--- config.mk ---
export PLATFORM = ihp-sg13g2
export DESIGN_NAME = rotate_restorer
export DESIGN_NICKNAME = d
export VERILOG_FILES = /design/src/rtl/rotate_restorer.sv
export SDC_FILE = /design/constraint.sdc
export NUM_CORES = 1
export LEC_CHECK = 0
export ABC_AREA = 1
export BUFFER_PORTS_ARGS = -buffer_cell sg13g2_buf_4
export CAP_MARGIN = 20
export CELL_PAD_IN_SITES_DETAIL_PLACEMENT = 0
export CELL_PAD_IN_SITES_GLOBAL_PLACEMENT = 1
export CORE_MARGIN = 18
export CORE_UTILIZATION = 43
export CTS_CLUSTER_SIZE = 5
export DETAILED_ROUTE_END_ITERATION = 12
export GPL_TIMING_DRIVEN = 1
export PLACE_DENSITY = 0.76
export SYNTH_ARGS = -nofsm -noshare
export SYNTH_HDL_FRONTEND = slang
export SYNTH_SLANG_ARGS = --single-unit
--- constraint.sdc ---
create_clock -name clk -period 1.6 [get_ports clk]
set_clock_uncertainty 0.1 [all_clocks]
set_input_delay 0.08 -clock clk [delete_from_list [all_inputs] [get_ports clk]]
set_output_delay 0.08 -clock clk [all_outputs]
set_load 0.02 [all_outputs]
--- src/rtl/rotate_restorer.sv ---
// ============================================================================
// Module   : rotate_restorer
// Purpose  : Button front end for the 16-bit rotate datapath. Debounces the
//            board buttons, holds the working word, applies left/right
//            rotations by 1 or 2 and tracks the net left rotation mod 16.
//            A restore request walks the word back to the loaded value one
//            bit per cycle along the shorter direction.
// Ports    : clk, rst_n (async, active low)
//            sw[15:0]                 value captured on load
//            BTNU/BTNL/BTNR/BTND      load / rotate left / right / restore
//            BTNC                     level: rotate by 2 instead of 1
//            led[15:0]                current word
//            offset[3:0]              net left rotation mod 16
//            busy                     high while restoring
//            restore_done             one-cycle pulse when restore completes
//            shift_count[15:0]        (ROT_COUNT_EN only) accepted rotations
// Options  : define ROT_COUNT_EN to add the saturating shift_count output.
// Revision : 1.0 - initial release
// ============================================================================
`default_nettype none

module rotate_restorer #(
  parameter int DEB_CYCLES = 500000,
  parameter int WIDTH      = 16
) (
  input  logic             clk,
  input  logic             rst_n,
  input  logic [WIDTH-1:0] sw,
  input  logic             BTNU,
  input  logic             BTNL,
  input  logic             BTNR,
  input  logic             BTNC,
  input  logic             BTND,
  output logic [WIDTH-1:0] led,
  output logic [3:0]       offset,
  output logic             busy,
  output logic             restore_done
`ifdef ROT_COUNT_EN
  ,
  output logic [15:0]      shift_count
`endif
);

  localparam int NBTN = 5;
  localparam int B_U  = 0;
  localparam int B_L  = 1;
  localparam int B_R  = 2;
  localparam int B_C  = 3;
  localparam int B_D  = 4;

  localparam int                CNT_W    = (DEB_CYCLES > 1) ? $clog2(DEB_CYCLES) : 1;
  localparam logic [CNT_W-1:0]  DEB_LAST = CNT_W'(DEB_CYCLES - 1);

  localparam logic [1:0] S_IDLE    = 2'd0;
  localparam logic [1:0] S_RESTORE = 2'd1;
  localparam logic [1:0] S_DONE    = 2'd2;

  // --------------------------------------------------------------------------
  // Input conditioning
  // --------------------------------------------------------------------------
  logic [NBTN-1:0]  btn_raw;
  logic [NBTN-1:0]  sync1_q, sync2_q;
  logic [NBTN-1:0]  deb_q, deb_d, deb_prev_q;
  logic [CNT_W-1:0] cnt_q [NBTN];
  logic [CNT_W-1:0] cnt_d [NBTN];

  assign btn_raw = {BTND, BTNC, BTNR, BTNL, BTNU};

  // The debounced level follows the synchronized input only after they have
  // disagreed for DEB_CYCLES consecutive cycles; any agreeing cycle restarts.
  always_comb begin
    for (int b = 0; b < NBTN; b++) begin
      cnt_d[b] = cnt_q[b];
      deb_d[b] = deb_q[b];
      if (sync2_q[b] != deb_q[b]) begin
        if (cnt_q[b] == DEB_LAST) begin
          deb_d[b] = sync2_q[b];
          cnt_d[b] = '0;
        end else begin
          cnt_d[b] = cnt_q[b] + 1'b1;
        end
      end else begin
        cnt_d[b] = '0;
      end
    end
  end

  always_ff @(posedge clk or negedge rst_n) begin
    if (!rst_n) begin
      sync1_q    <= '0;
      sync2_q    <= '0;
      deb_q      <= '0;
      deb_prev_q <= '0;
      for (int b = 0; b < NBTN; b++) cnt_q[b] <= '0;
    end else begin
      sync1_q    <= btn_raw;
      sync2_q    <= sync1_q;
      deb_q      <= deb_d;
      deb_prev_q <= deb_q;
      for (int b = 0; b < NBTN; b++) cnt_q[b] <= cnt_d[b];
    end
  end

  logic press_u, press_l, press_r, press_d;
  assign press_u = deb_q[B_U] & ~deb_prev_q[B_U];
  assign press_l = deb_q[B_L] & ~deb_prev_q[B_L];
  assign press_r = deb_q[B_R] & ~deb_prev_q[B_R];
  assign press_d = deb_q[B_D] & ~deb_prev_q[B_D];

  // --------------------------------------------------------------------------
  // Datapath and control
  // --------------------------------------------------------------------------
  logic [1:0]       state_q, state_d;
  logic [WIDTH-1:0] led_q, led_d;
  logic [3:0]       offset_q, offset_d;
  logic             busy_q, done_q;
  logic [WIDTH-1:0] rotl1, rotl2, rotr1, rotr2;
  logic             step2;

  assign rotl1 = {led_q[WIDTH-2:0], led_q[WIDTH-1]};
  assign rotl2 = {led_q[WIDTH-3:0], led_q[WIDTH-1:WIDTH-2]};
  assign rotr1 = {led_q[0],   led_q[WIDTH-1:1]};
  assign rotr2 = {led_q[1:0], led_q[WIDTH-1:2]};
  assign step2 = deb_q[B_C];

`ifdef ROT_COUNT_EN
  logic [15:0] scount_q, scount_d;
  logic [15:0] scount_inc;
  assign scount_inc = (scount_q == 16'hFFFF) ? scount_q : scount_q + 16'd1;
`endif

  always_comb begin
    state_d  = state_q;
    led_d    = led_q;
    offset_d = offset_q;
`ifdef ROT_COUNT_EN
    scount_d = scount_q;
`endif
    case (state_q)
      S_IDLE: begin
        if (press_u) begin
          led_d    = sw;
          offset_d = 4'd0;
`ifdef ROT_COUNT_EN
          scount_d = 16'd0;
`endif
        end else if (press_d) begin
          state_d = (offset_q == 4'd0) ? S_DONE : S_RESTORE;
        end else if (press_l && press_r) begin
          // Opposing requests cancel; nothing changes.
          state_d = S_IDLE;
        end else if (press_l) begin
          led_d    = step2 ? rotl2 : rotl1;
          offset_d = offset_q + (step2 ? 4'd2 : 4'd1);
`ifdef ROT_COUNT_EN
          scount_d = scount_inc;
`endif
        end else if (press_r) begin
          led_d    = step2 ? rotr2 : rotr1;
          offset_d = offset_q - (step2 ? 4'd2 : 4'd1);
`ifdef ROT_COUNT_EN
          scount_d = scount_inc;
`endif
        end
      end
      S_RESTORE: begin
        // Offsets 1..8 are closer going right, 9..15 closer going left.
        if (offset_q == 4'd0) begin
          state_d = S_DONE;
        end else if (offset_q <= 4'd8) begin
          led_d    = rotr1;
          offset_d = offset_q - 4'd1;
        end else begin
          led_d    = rotl1;
          offset_d = offset_q + 4'd1;
        end
        if (offset_d == 4'd0) state_d = S_DONE;
      end
      S_DONE:  state_d = S_IDLE;
      default: state_d = S_IDLE;
    endcase
  end

  always_ff @(posedge clk or negedge rst_n) begin
    if (!rst_n) begin
      state_q  <= S_IDLE;
      led_q    <= '0;
      offset_q <= 4'd0;
      busy_q   <= 1'b0;
      done_q   <= 1'b0;
    end else begin
      state_q  <= state_d;
      led_q    <= led_d;
      offset_q <= offset_d;
      busy_q   <= (state_d == S_RESTORE);
      done_q   <= (state_d == S_DONE);
    end
  end

`ifdef ROT_COUNT_EN
  always_ff @(posedge clk or negedge rst_n) begin
    if (!rst_n) scount_q <= 16'd0;
    else        scount_q <= scount_d;
  end
  assign shift_count = scount_q;
`endif

  assign led          = led_q;
  assign offset       = offset_q;
  assign busy         = busy_q;
  assign restore_done = done_q;

endmodule

`default_nettype wire

# Word-level counts from Yosys, hierarchy flattened
# Index checks and enable logic that the tools add are counted.
[op_classes]
addsub = 9
div = 0
n_lt_le_gt_ge = 1
reduce_logical = 12
n_eq_ne = 17
n_shift = 0
mul = 0
n_mux = 37
bitwise = 8
[ops]
columns = ["op", "n"]
rows = [
  ["$mux 19", 10],
  ["$mux 16", 9],
  ["$add 19x1->19 const B", 5],
  ["$eq 19x19->1 const B", 5],
  ["$mux 4", 8],
  ["$pmux 16 s2", 1],
  ["$mux 2", 7],
  ["$reduce_and 2->1", 5],
  ["$logic_not 4->1", 2],
  ["$pmux 4 s2", 1],
  ["$ne 3x3->1 const B", 2],
  ["$ne 1x1->1", 5],
  ["$reduce_and 5->1", 1],
  ["$add 4x1->4 const B", 1],
  ["$add 4x4->4", 1],
  ["$and 1x1->1", 4],
  ["$eq 2x1->1 const B", 2],
  ["$le 4x4->1 const B", 1],
  ["$ne 4x4->1 const B", 1],
  ["$not 1->1", 4],
  ["$pmux 2 s2", 1],
  ["$reduce_and 4->1", 1],
  ["$sub 4x1->4 const B", 1],
  ["$sub 4x2->4", 1],
  ["other kinds (5)", 5],
]
[totals]
mem_bits_rw = 0
regBits = 139
word_cells = 102
n_memories = 0
romBits = 0
latchBits = 0

# Logic depth before layout (Yosys ltp)
# Gate-level depths: netlist (run 1).
[logic_depth]
word_depth = 8
mapped_depth = 11
ltp_nobuf = 10

# Worst setup path before layout (run 1)
# No wires, ideal clock.
[synth_timing]
path_type = "register to register"
from = "register cnt_q[76] (netlist name)"
to = "register cnt_q[94] (netlist name)"
path_buffers = 0
required_ns = 1.378
arrival_ns = 1.393
setup_ns = 0.122
setup_slack_ns = -0.015
stages_incl_launch_ff = 11
cell_sequence = "dfrbpq_1 -> nand3_1 -> nor3_2 -> nand4_1 -> nor3_2 -> nand4_1 -> nor3_2 -> nand3_1 -> nand2b_2 -> nand2_2 -> nor2_2"
[synth_rtl]
columns = ["element", "line", "rtl"]
rows = [
  ["start: declaration", "64", "logic [CNT_W-1:0] cnt_q [NBTN];"],
]

==> flow_summary.toml, run 1 <==
[power]
leakagePower_uw = 0.907
cellPowerDensity_nw_per_um2 = 556
vdd_ir_drop_max_v = 0.0116

[timing]
worst_pin_slew_ps = 265
maxSlewHeadroom_pct = 89.4
fanout_violations = 1
slew_violations = 0
finalSetupTns_ps = -22.7
grt_setup_unrepaired = "true"
setup_violations = 3
final_hold_viol_count = 0
fmax_mhz = 621
layout_setup_ws_ps = -10.9
fin_crit_ps = 1610
finalCritPeriodShare_pct = 101

[placed_design]
place_inst = 958
pre_cts_ws_ps = 3.50
dp.final_hpwl_mm = 16.6
io_buffers = 44
gp_congestion = 0.460

[critical_path]
startpoint_type = "flop"
required_ps = 1750
cp.arrival_ps = 1760
crit_fanout = 4
cp-end-kind = "flop"
path_class = "reg -> reg"

[synth]
synth.distinct_cells = 30
syn_area_per_cell_um2 = 14.9
synth_area_um2 = 12700
yosys_warnings = 1
synth_fp_nets = 872
ys_seq_elements = 136
synth_top_area_share_pct = 52.6
synthCells = 849
synth_ff_type = "dfrbpq_1"
seq_area_frac_synth_pct = 52.6
synth.area.top_cells = "dfrbpq_1 (53%), nor2_1 (9.0%), nor3_1 (6.2%)"
synth_top_area_cell = "dfrbpq_1"

[grt]
grt_pass1_vias = 6333
grt_pass1_wl_mm = 36.6
track_usage_pct = 7.11
overflow = 0
grt_start_max_net_pins = 17
antenna_found_initial = 0

[finish]
final_nets = 1092
antenna_cells = 0
final_layout_size_suffix_gt1_share_pct = 15.8
area_growth_syn_to_layout_pct = 27.3
fill_cells = 1641
final_cell_count_no_fill = 1075

[floorplanning]
num_rows = 45
core_area_um2 = 29100
n_tap_cell = 0
ios = 45
dieArea_um2 = 43100
die_w_um = 208
start_util_pct = 43.5
die_height_um = 208

[cts]
cts.sinks = 136
cts_buffers = 49
cts_tree = "done"
clkLatencyLatePin_ps = 370
cts_htree_levels = 5
clockBufferDepth = 3
cts-root-buf = "buf_8"
path_clk_slew_ps = 30

[worst_hold_path]
hold_path_class = "in -> reg"

[routing]
firstDrtPassIters = 4
drc = 0
wl_mm = 22.5
wire_per_inst_um = 21.0
ant_nets = 0
drt_iter0_markers = 268
vias = 6110
vias_per_cell = 5.68

[outcome]
violations = "max-fanout violations, negative setup slack"
status = "finished with violations"

[job]
max-cap-violations = 0
==> synth_stat cells, drive strengths merged (12+ instances only) <==
cell    instances
a21o           16
a21oi          29
a221oi         12
buf            26
dfrbpq        136
inv           117
nand2          90
nand3          36
nand4          18
nor2          158
nor2b          23
nor3          101
o21ai          46
==> final timing paths <==
kind,cells after the start,slack (ps),from,endpoint
max in group asynchronous,4,690,rst_n,cnt_q[70]
worst min register to register,0,90,sync1_q[1],sync2_q[1]
worst max-delay path,10,-10,cnt_q[21],cnt_q[37]
min in group asynchronous,3,340,rst_n,led[9]
worst max register to register,10,-10,cnt_q[21],cnt_q[37]
worst min-delay path,2,80,BTND,sync1_q[4]
==> through the flow <==
step / total power, µW / util, % / hold slack, ps / instance area [µm²]
finish: 8960 / 55.3 / 79.4 / 16100
global route: 9210 / 55.3 / 38.9 / 16100
CTS: 9000 / 54.0 / 54.2 / 15700
detailed placement: 4770 / 47.4 / 72.4 / 13800
global placement: 4770 / 47.4 / 72.1 / 13800
floorplan: 4660 / - / 12.2 / 12700
==> cell usage in the layout, fill, tap and decap left out, types with 22 or more instances in the layout <==
cell	instances
nor2_1	151
o21ai_1	46
dlygate4sd3_1	22
buf_8	33
buf_4	45
buf_1	114
nand3_1	36
inv_1	122
nand2_1	82
nor3_1	81
dfrbpq_1	123
a21oi_1	25
==> routing by layer <==
metal   vias to the layer above  track usage (%)  wire (µm)
Metal5                        -                0         20
Metal4                        2            0.134        305
Metal3                       57             11.6       9710
Metal2                     2678             17.3      12500
Metal1                     3373                -          -
==> flip-flops by register name (all words and copies together), names as in the netlist <==
signal        cells
sync2_q           5
offset            4
cnt_q            95
deb_prev_q        4
state_q           1
sync1_q           5
restore_done      1
led              16
deb_q             5
==> worst max-delay path: stages, from the launching register on <==
cell	delay, ps
dfrbpq_1	180
nand3_1	150
nor3_2	110
nand4_1	190
nor4_2	150
nand3_1	160
nor3_2	170
buf_1	110
nand4_1	90
nand2_1	70
nor2_2	30
==> what timing repair did <==
action / 4_1_cts / 5_1_grt
hold buffers: 22 / 0
gates resized for setup: 0 / 36
pin swaps: 1 / 22
hold endpoints to repair: 24 / 0
setup buffers: 3 / 35
setup endpoints to repair: 1 / 31
==> layout make-up <==
cell class	count	area, µm²	area share (%)
multi-input combinational	570	5280	32.8
clock buffer	49	1500	9.33
sequential	136	6690	41.5
inverter	117	642	3.98
timing repair buffer	195	1970	12.2
clock inverter	8	43.5	0.270
==> report_power, final <==
| part | internal [µW] | switching (µW) |
|---|---|---|
| Sequential | 4590 | 14.3 |
| Clock | 2970 | 1210 |
| Combinational | 83.5 | 96.9 |
==> logic make-up after synthesis <==
logic type / share of synthesized area, %
AOI/OAI and AO/OA: 8.61
xor gates and xnor gates: 1.26
buffers and inverters: 6.54
DFF: 52.6
muxes: 0.716
and+or+nand+nor: 30.3
(Power assumes the default switching activity.)
==> inputs of run 2 (changes only) <==
- CORE_UTILIZATION: 43 -> 52
- CTS_CLUSTER_SIZE: 5 -> 4
- PLACE_DENSITY: 0.76 -> 0.86
- clock period: 1.6 -> 1.9 ns (I/O delays scaled with it)
==> run 2 against run 1 <==
  * Worst setup slack improved by 110 ps
  * Largest power group unchanged
  * The run ends with max-fanout violations unresolved
  * First-iteration DRC count rose by 40%
  * Worst hold slack improved by 12 ps
  * Sequential power down 16%
  * Highest routed layer unchanged
  * Combinational power down 20%
  * Via count rose by 3.9%
  * Die area is 14% lower
  * Fmax is 11% lower
  * Wire length up 0.64%
  * Final cell count decreased by 2.4%
  * Non-clock buffer count shrank 26
==> flow_summary.toml, run 2 (synthesized netlist as in run 1, its figures left out) <==
[floorplanning]
dieArea_um2 = 36900
start_util_pct = 52.6
ios = 45
die_height_um = 192
die_w_um = 192
n_tap_cell = 0
num_rows = 41
core_area_um2 = 24100

[routing]
firstDrtPassIters = 4
wire_per_inst_um = 21.6
drt_iter0_markers = 375
vias_per_cell = 6.05
wl_mm = 22.7
vias = 6346
drc = 0
ant_nets = 0

[cts]
path_clk_slew_ps = 30
cts_tree = "done"
cts.sinks = 136
cts_htree_levels = 5
clkLatencyLatePin_ps = 370
cts_buffers = 49
cts-root-buf = "buf_8"
clockBufferDepth = 3

[placed_design]
place_inst = 938
gp_congestion = 0.472
dp.final_hpwl_mm = 16.4
place_area_um2 = 13700
pre_cts_ws_ps = 123
io_buffers = 44

[finish]
fill_cells = 1188
antenna_cells = 0
regMostFlops = "cnt_q"
final_layout_size_suffix_gt1_share_pct = 12.7
final_cell_count_no_fill = 1049
area_growth_syn_to_layout_pct = 24.8
final_nets = 1066
largest_reg_flops = 95
final_area_um2 = 15800
layout.cells.most_common = "nor2_1"
layout_common_cells = "nor2_1 (156), dfrbpq_1 (131), inv_1 (123), buf_1 (98), nor3_1 (87)"

[timing]
slew_violations = 0
setup_violations = 0
fin_crit_ps = 1810
worst_pin_slew_ps = 348
timing.hold.ws_ps = 91.1
final_hold_viol_count = 0
fanout_violations = 1
fmax_mhz = 554
maxSlewHeadroom_pct = 86.1
layout_setup_ws_ps = 94.4
grt_setup_unrepaired = "true"
finalCritPeriodShare_pct = 95.0

[worst_hold_path]
min_to = "sync2_q[4]"
holdPathStages = 0
min-delay-start = "sync1_q[4]"
hold_path_class = "reg -> reg"

[critical_path]
crit_fanout = 4
r2r_cells = 10
cp-end-kind = "flop"
cp.arrival_ps = 1950
r2r-end = "cnt_q[56]"
path_class = "reg -> reg"
required_ps = 2040
r2r_start = "cnt_q[38]"
r2r_setup_slack_ps = 90
startpoint_type = "flop"

[grt]
track_usage_pct = 8.41
grt_pass1_vias = 6266
overflow = 0
grt_pass1_wl_mm = 37.0
grt_start_max_net_pins = 17
antenna_found_initial = 0

[power]
leakagePower_uw = 0.622
seqPwrFrac_pct = 51.2
cellPowerDensity_nw_per_um2 = 478
internal-power_uw = 6430
p_sw_uw = 1130
p_sw_share_pct = 14.9
p_comb_share_pct = 1.9
vdd_ir_drop_max_v = 0.00566
p_clk_share_pct = 46.9

[outcome]
status = "finished with violations"
violations = "max-fanout violations"

[job]
max-cap-violations = 0
==> run 2: cell types whose count changed in the layout (fill, tap and decap cells not counted), sizes merged <==
cell  change
buf      -26
==> run 2: worst max-delay path by stage <==
| stage | from | to | slack, ps | cells past startpoint |
|---|---|---|---|---|
| 2_1_floorplan | cnt_q[76] | cnt_q[94] | 290 | 10 |
| 3_3_place_gp | cnt_q[57] | cnt_q[75] | 190 | 10 |
| 3_5_place_dp | cnt_q[76] | cnt_q[94] | 120 | 10 |
| 4_1_cts | cnt_q[76] | cnt_q[94] | 70 | 10 |
| 5_1_grt | cnt_q[0] | cnt_q[17] | -50 | 11 |
| 6_report | cnt_q[38] | cnt_q[56] | 90 | 10 |
==> run 2: per-stage QoR <==
| step | total power (µW) | utilization, % | TNS [ps] |
|---|---|---|---|
| 3_3_place_gp | 4010 | 56.6 | 0 |
| 2_1_floorplan | 3930 | - | 0 |
| 4_1_cts | 7590 | 64.6 | 0 |
| 3_5_place_dp | 4010 | 56.6 | 0 |
| 6_report | 7560 | 65.6 | 0 |
| 5_1_grt | 7750 | 65.6 | -178 |
==> run 2: area by class of cell <==
type | instances | area, µm² | area share [%]
clock buffers | 49 | 1500 | 9.51
clock inverters | 8 | 43.5 | 0.275
inverters | 117 | 640 | 4.05
multi-input cells | 570 | 5190 | 32.8
flip-flops and latches | 136 | 6670 | 42.2
repair buffers | 169 | 1770 | 11.2
==> run 2: power by group through the flow <==
stage          clock network [µW]  registers, µW  logic [µW]
2_1_floorplan                   0           3900        31.9
3_3_place_gp                    0           3900         113
3_5_place_dp                    0           3900         116
5_1_grt                      3720           3870         160
6_report                     3540           3870         144
4_1_cts                      3580           3870         146
==> run 2: repair_timing <==
action | CTS | global route
hold buffers | 22 | 0
setup endpoints to repair | 0 | 12
resized for setup | 0 | 8
setup buffers | 0 | 32
hold endpoints to repair | 24 | 0
==> run 2: layer usage <==
| metal | up-vias | part of all wire [%] | GRT usage [%] | wire (µm) |
|---|---|---|---|---|
| Metal1 | 3314 | - | - | - |
| Metal2 | 2892 | 53 | 21.1 | 12000 |
| Metal3 | 133 | 44 | 13.4 | 10000 |
| Metal4 | 7 | 2.9 | 0 | 657 |
| Metal5 | - | 0.18 | 0 | 40 |
==> run 2: worst max-delay path: stages, from the launching register on <==
cell,delay [ps]
dfrbpq_2,190
nand3_1,150
nor3_2,170
nand4_1,210
nor3_2,140
nand4_1,190
nor3_2,200
buf_1,120
nand3_1,100
nand2_1,60
a21oi_2,50
==> inputs of run 3 (changes only) <==
- CELL_PAD_IN_SITES_GLOBAL_PLACEMENT: 1 -> 2
- CORE_UTILIZATION: 52 -> 43
- HOLD_SLACK_MARGIN: default -> 0.05
==> run 3 against run 2 <==
  * The flow still finishes with violations (max-fanout violations)
  * Via count down 0.49%
  * Global-route usage down 1.3 points
  * First-iteration DRC count decreased by 31%
  * Critical path depth increased by 8
  * Combinational power about the same
  * Clock-buffer cell count unchanged
  * Design area rose by 1.0%
  * Die area rose by 17%
  * Final cell count up 2.0%
  * Wire length grew 0.80%
  * Worst setup slack got worse by 94 ps
==> flow_summary.toml, run 3 (synthesized netlist as in run 1, its figures left out) <==
[critical_path]
required_ps = 2020
path_buf_inv = 13
crit_fanout = 4
cpMaxStageDelayCell = "dfrbpq_2"
r2r_start = "cnt_q[38]"
r2r-end = "cnt_q[46]"
r2r_setup_slack_ps = 0.4
cp-end-kind = "flop"
path_cells = "nand3_1 > nor3_2 > nand4_1 > buf_2 > buf_1 > buf_1 > buf_1 > buf_1 > buf_1 > buf_1 > buf_1 > buf_1 > buf_1 > buf_1 > buf_1 > inv_1 > nor2_1 > nor3_1"
startpoint_type = "flop"
cp.arrival_ps = 2020
r2r_cells = 18
cpMostUsedCell = "buf_1"
critPathMaxStageDelay_ps = 190
path_class = "reg -> reg"
crit_family = "buffers and inverters"

[finish]
fill_cells = 1622
largest_reg_flops = 95
regMostFlops = "cnt_q"
multi_input_area_um2 = 5180
layout.cells.most_common = "nor2_1"
final_nets = 1087
antenna_cells = 0
final-seq-area_um2 = 6670
final_area_um2 = 16000
area_growth_syn_to_layout_pct = 26.1
layout_common_cells = "nor2_1 (157), dfrbpq_1 (133), inv_1 (123), buf_1 (111), nor3_1 (87)"
final_layout_size_suffix_gt1_share_pct = 12.5

[cts]
clkLatencyLatePin_ps = 370
clockBufferDepth = 3
cts-root-buf = "buf_8"
cts_tree = "done"
cts_buffers = 49
cts.sinks = 136
path_clk_slew_ps = 20
cts_htree_levels = 5

[worst_hold_path]
min-delay-start = "sync1_q[0]"
min_to = "sync2_q[0]"
holdPathStages = 0
hold_path_class = "reg -> reg"

[placed_design]
gp_congestion = 0.460
io_buffers = 44
place_area_um2 = 13600
dp.final_hpwl_mm = 16.7

[power]
leakagePower_uw = 0.918
cellPowerDensity_nw_per_um2 = 471
vdd_ir_drop_max_v = 0.0140

[routing]
drc = 0
wire_per_inst_um = 21.4
drt_iter0_markers = 258
firstDrtPassIters = 4
vias = 6315
ant_nets = 0
wl_mm = 22.9
vias_per_cell = 5.90

[floorplanning]
die_w_um = 208
num_rows = 45
ios = 45
core_area_um2 = 29100
die_height_um = 208
dieArea_um2 = 43100
n_tap_cell = 0
start_util_pct = 43.5

[timing]
finalCritPeriodShare_pct = 100
slew_violations = 0
grt_setup_unrepaired = "true"
fanout_violations = 1
maxSlewHeadroom_pct = 86.3
timing.hold.ws_ps = 91.5
final_hold_viol_count = 0
fin_crit_ps = 1900
worst_pin_slew_ps = 344
setup_violations = 0
fmax_mhz = 526

[grt]
grt_pass1_vias = 6303
grt_start_max_net_pins = 17
overflow = 0
antenna_found_initial = 0
grt_pass1_wl_mm = 36.9
track_usage_pct = 7.12

[job]
max-cap-violations = 0

[outcome]
status = "finished with violations"
violations = "max-fanout violations"
[run 3: worst max-delay path by stage]
stage	from	endpoint	slack, ps	depth (start not counted)
finish	cnt_q[38]	cnt_q[46]	0.4	18
global route	cnt_q[38]	cnt_q[46]	-100	18
CTS	cnt_q[0]	cnt_q[18]	40	9
detailed placement	cnt_q[0]	cnt_q[18]	40	9
global placement	cnt_q[0]	cnt_q[18]	130	9
floorplan	cnt_q[76]	cnt_q[94]	290	10
[run 3: stage by stage]
step / power [µW] / setup WS [ps] / cells / utilization [%] / TNS, ps
floorplan: 3930 / 285 / 849 / - / 0
global placement: 4010 / 134 / 933 / 46.7 / 0
detailed placement: 4010 / 38.3 / 933 / 46.7 / 0
CTS: 7580 / 37.1 / 1012 / 53.3 / 0
global route: 7750 / -97.2 / 1070 / 54.8 / -384
finish: 7530 / 0.399 / 1070 / 54.8 / 0
[run 3: power breakdown]
part / internal (µW) / switching (µW)
logic: 68.1 / 77.3
registers: 3860 / 12.0
clock network: 2500 / 1010
total: 6430 / 1100
[run 3: area by class of cell]
class	instances	share of cell area [%]
Clock buffer	49	9.41
Clock inverter	8	0.272
Inverter	117	4.01
Multi-Input combinational cell	570	32.4
Sequential cell	136	41.7
Timing Repair Buffer	190	12.2
[run 3: timing repair]
item                                   CTS  global route
endpoints found under the hold margin   28             2
setup endpoints to repair                0            17
setup buffers                            0            56
gates resized for setup                  0             3
hold buffers                            22             2
[run 3: routing by layer]
layer   wire length [µm]  part of all wire [%]  up-vias  global-route usage (%)
Metal5                 0                     0        -                       0
Metal4               458                   2.0        0                  0.0413
Metal3             10300                    45       86                    11.7
Metal2             12100                    53     2880                    17.3
Metal1                 -                     -     3349                       -
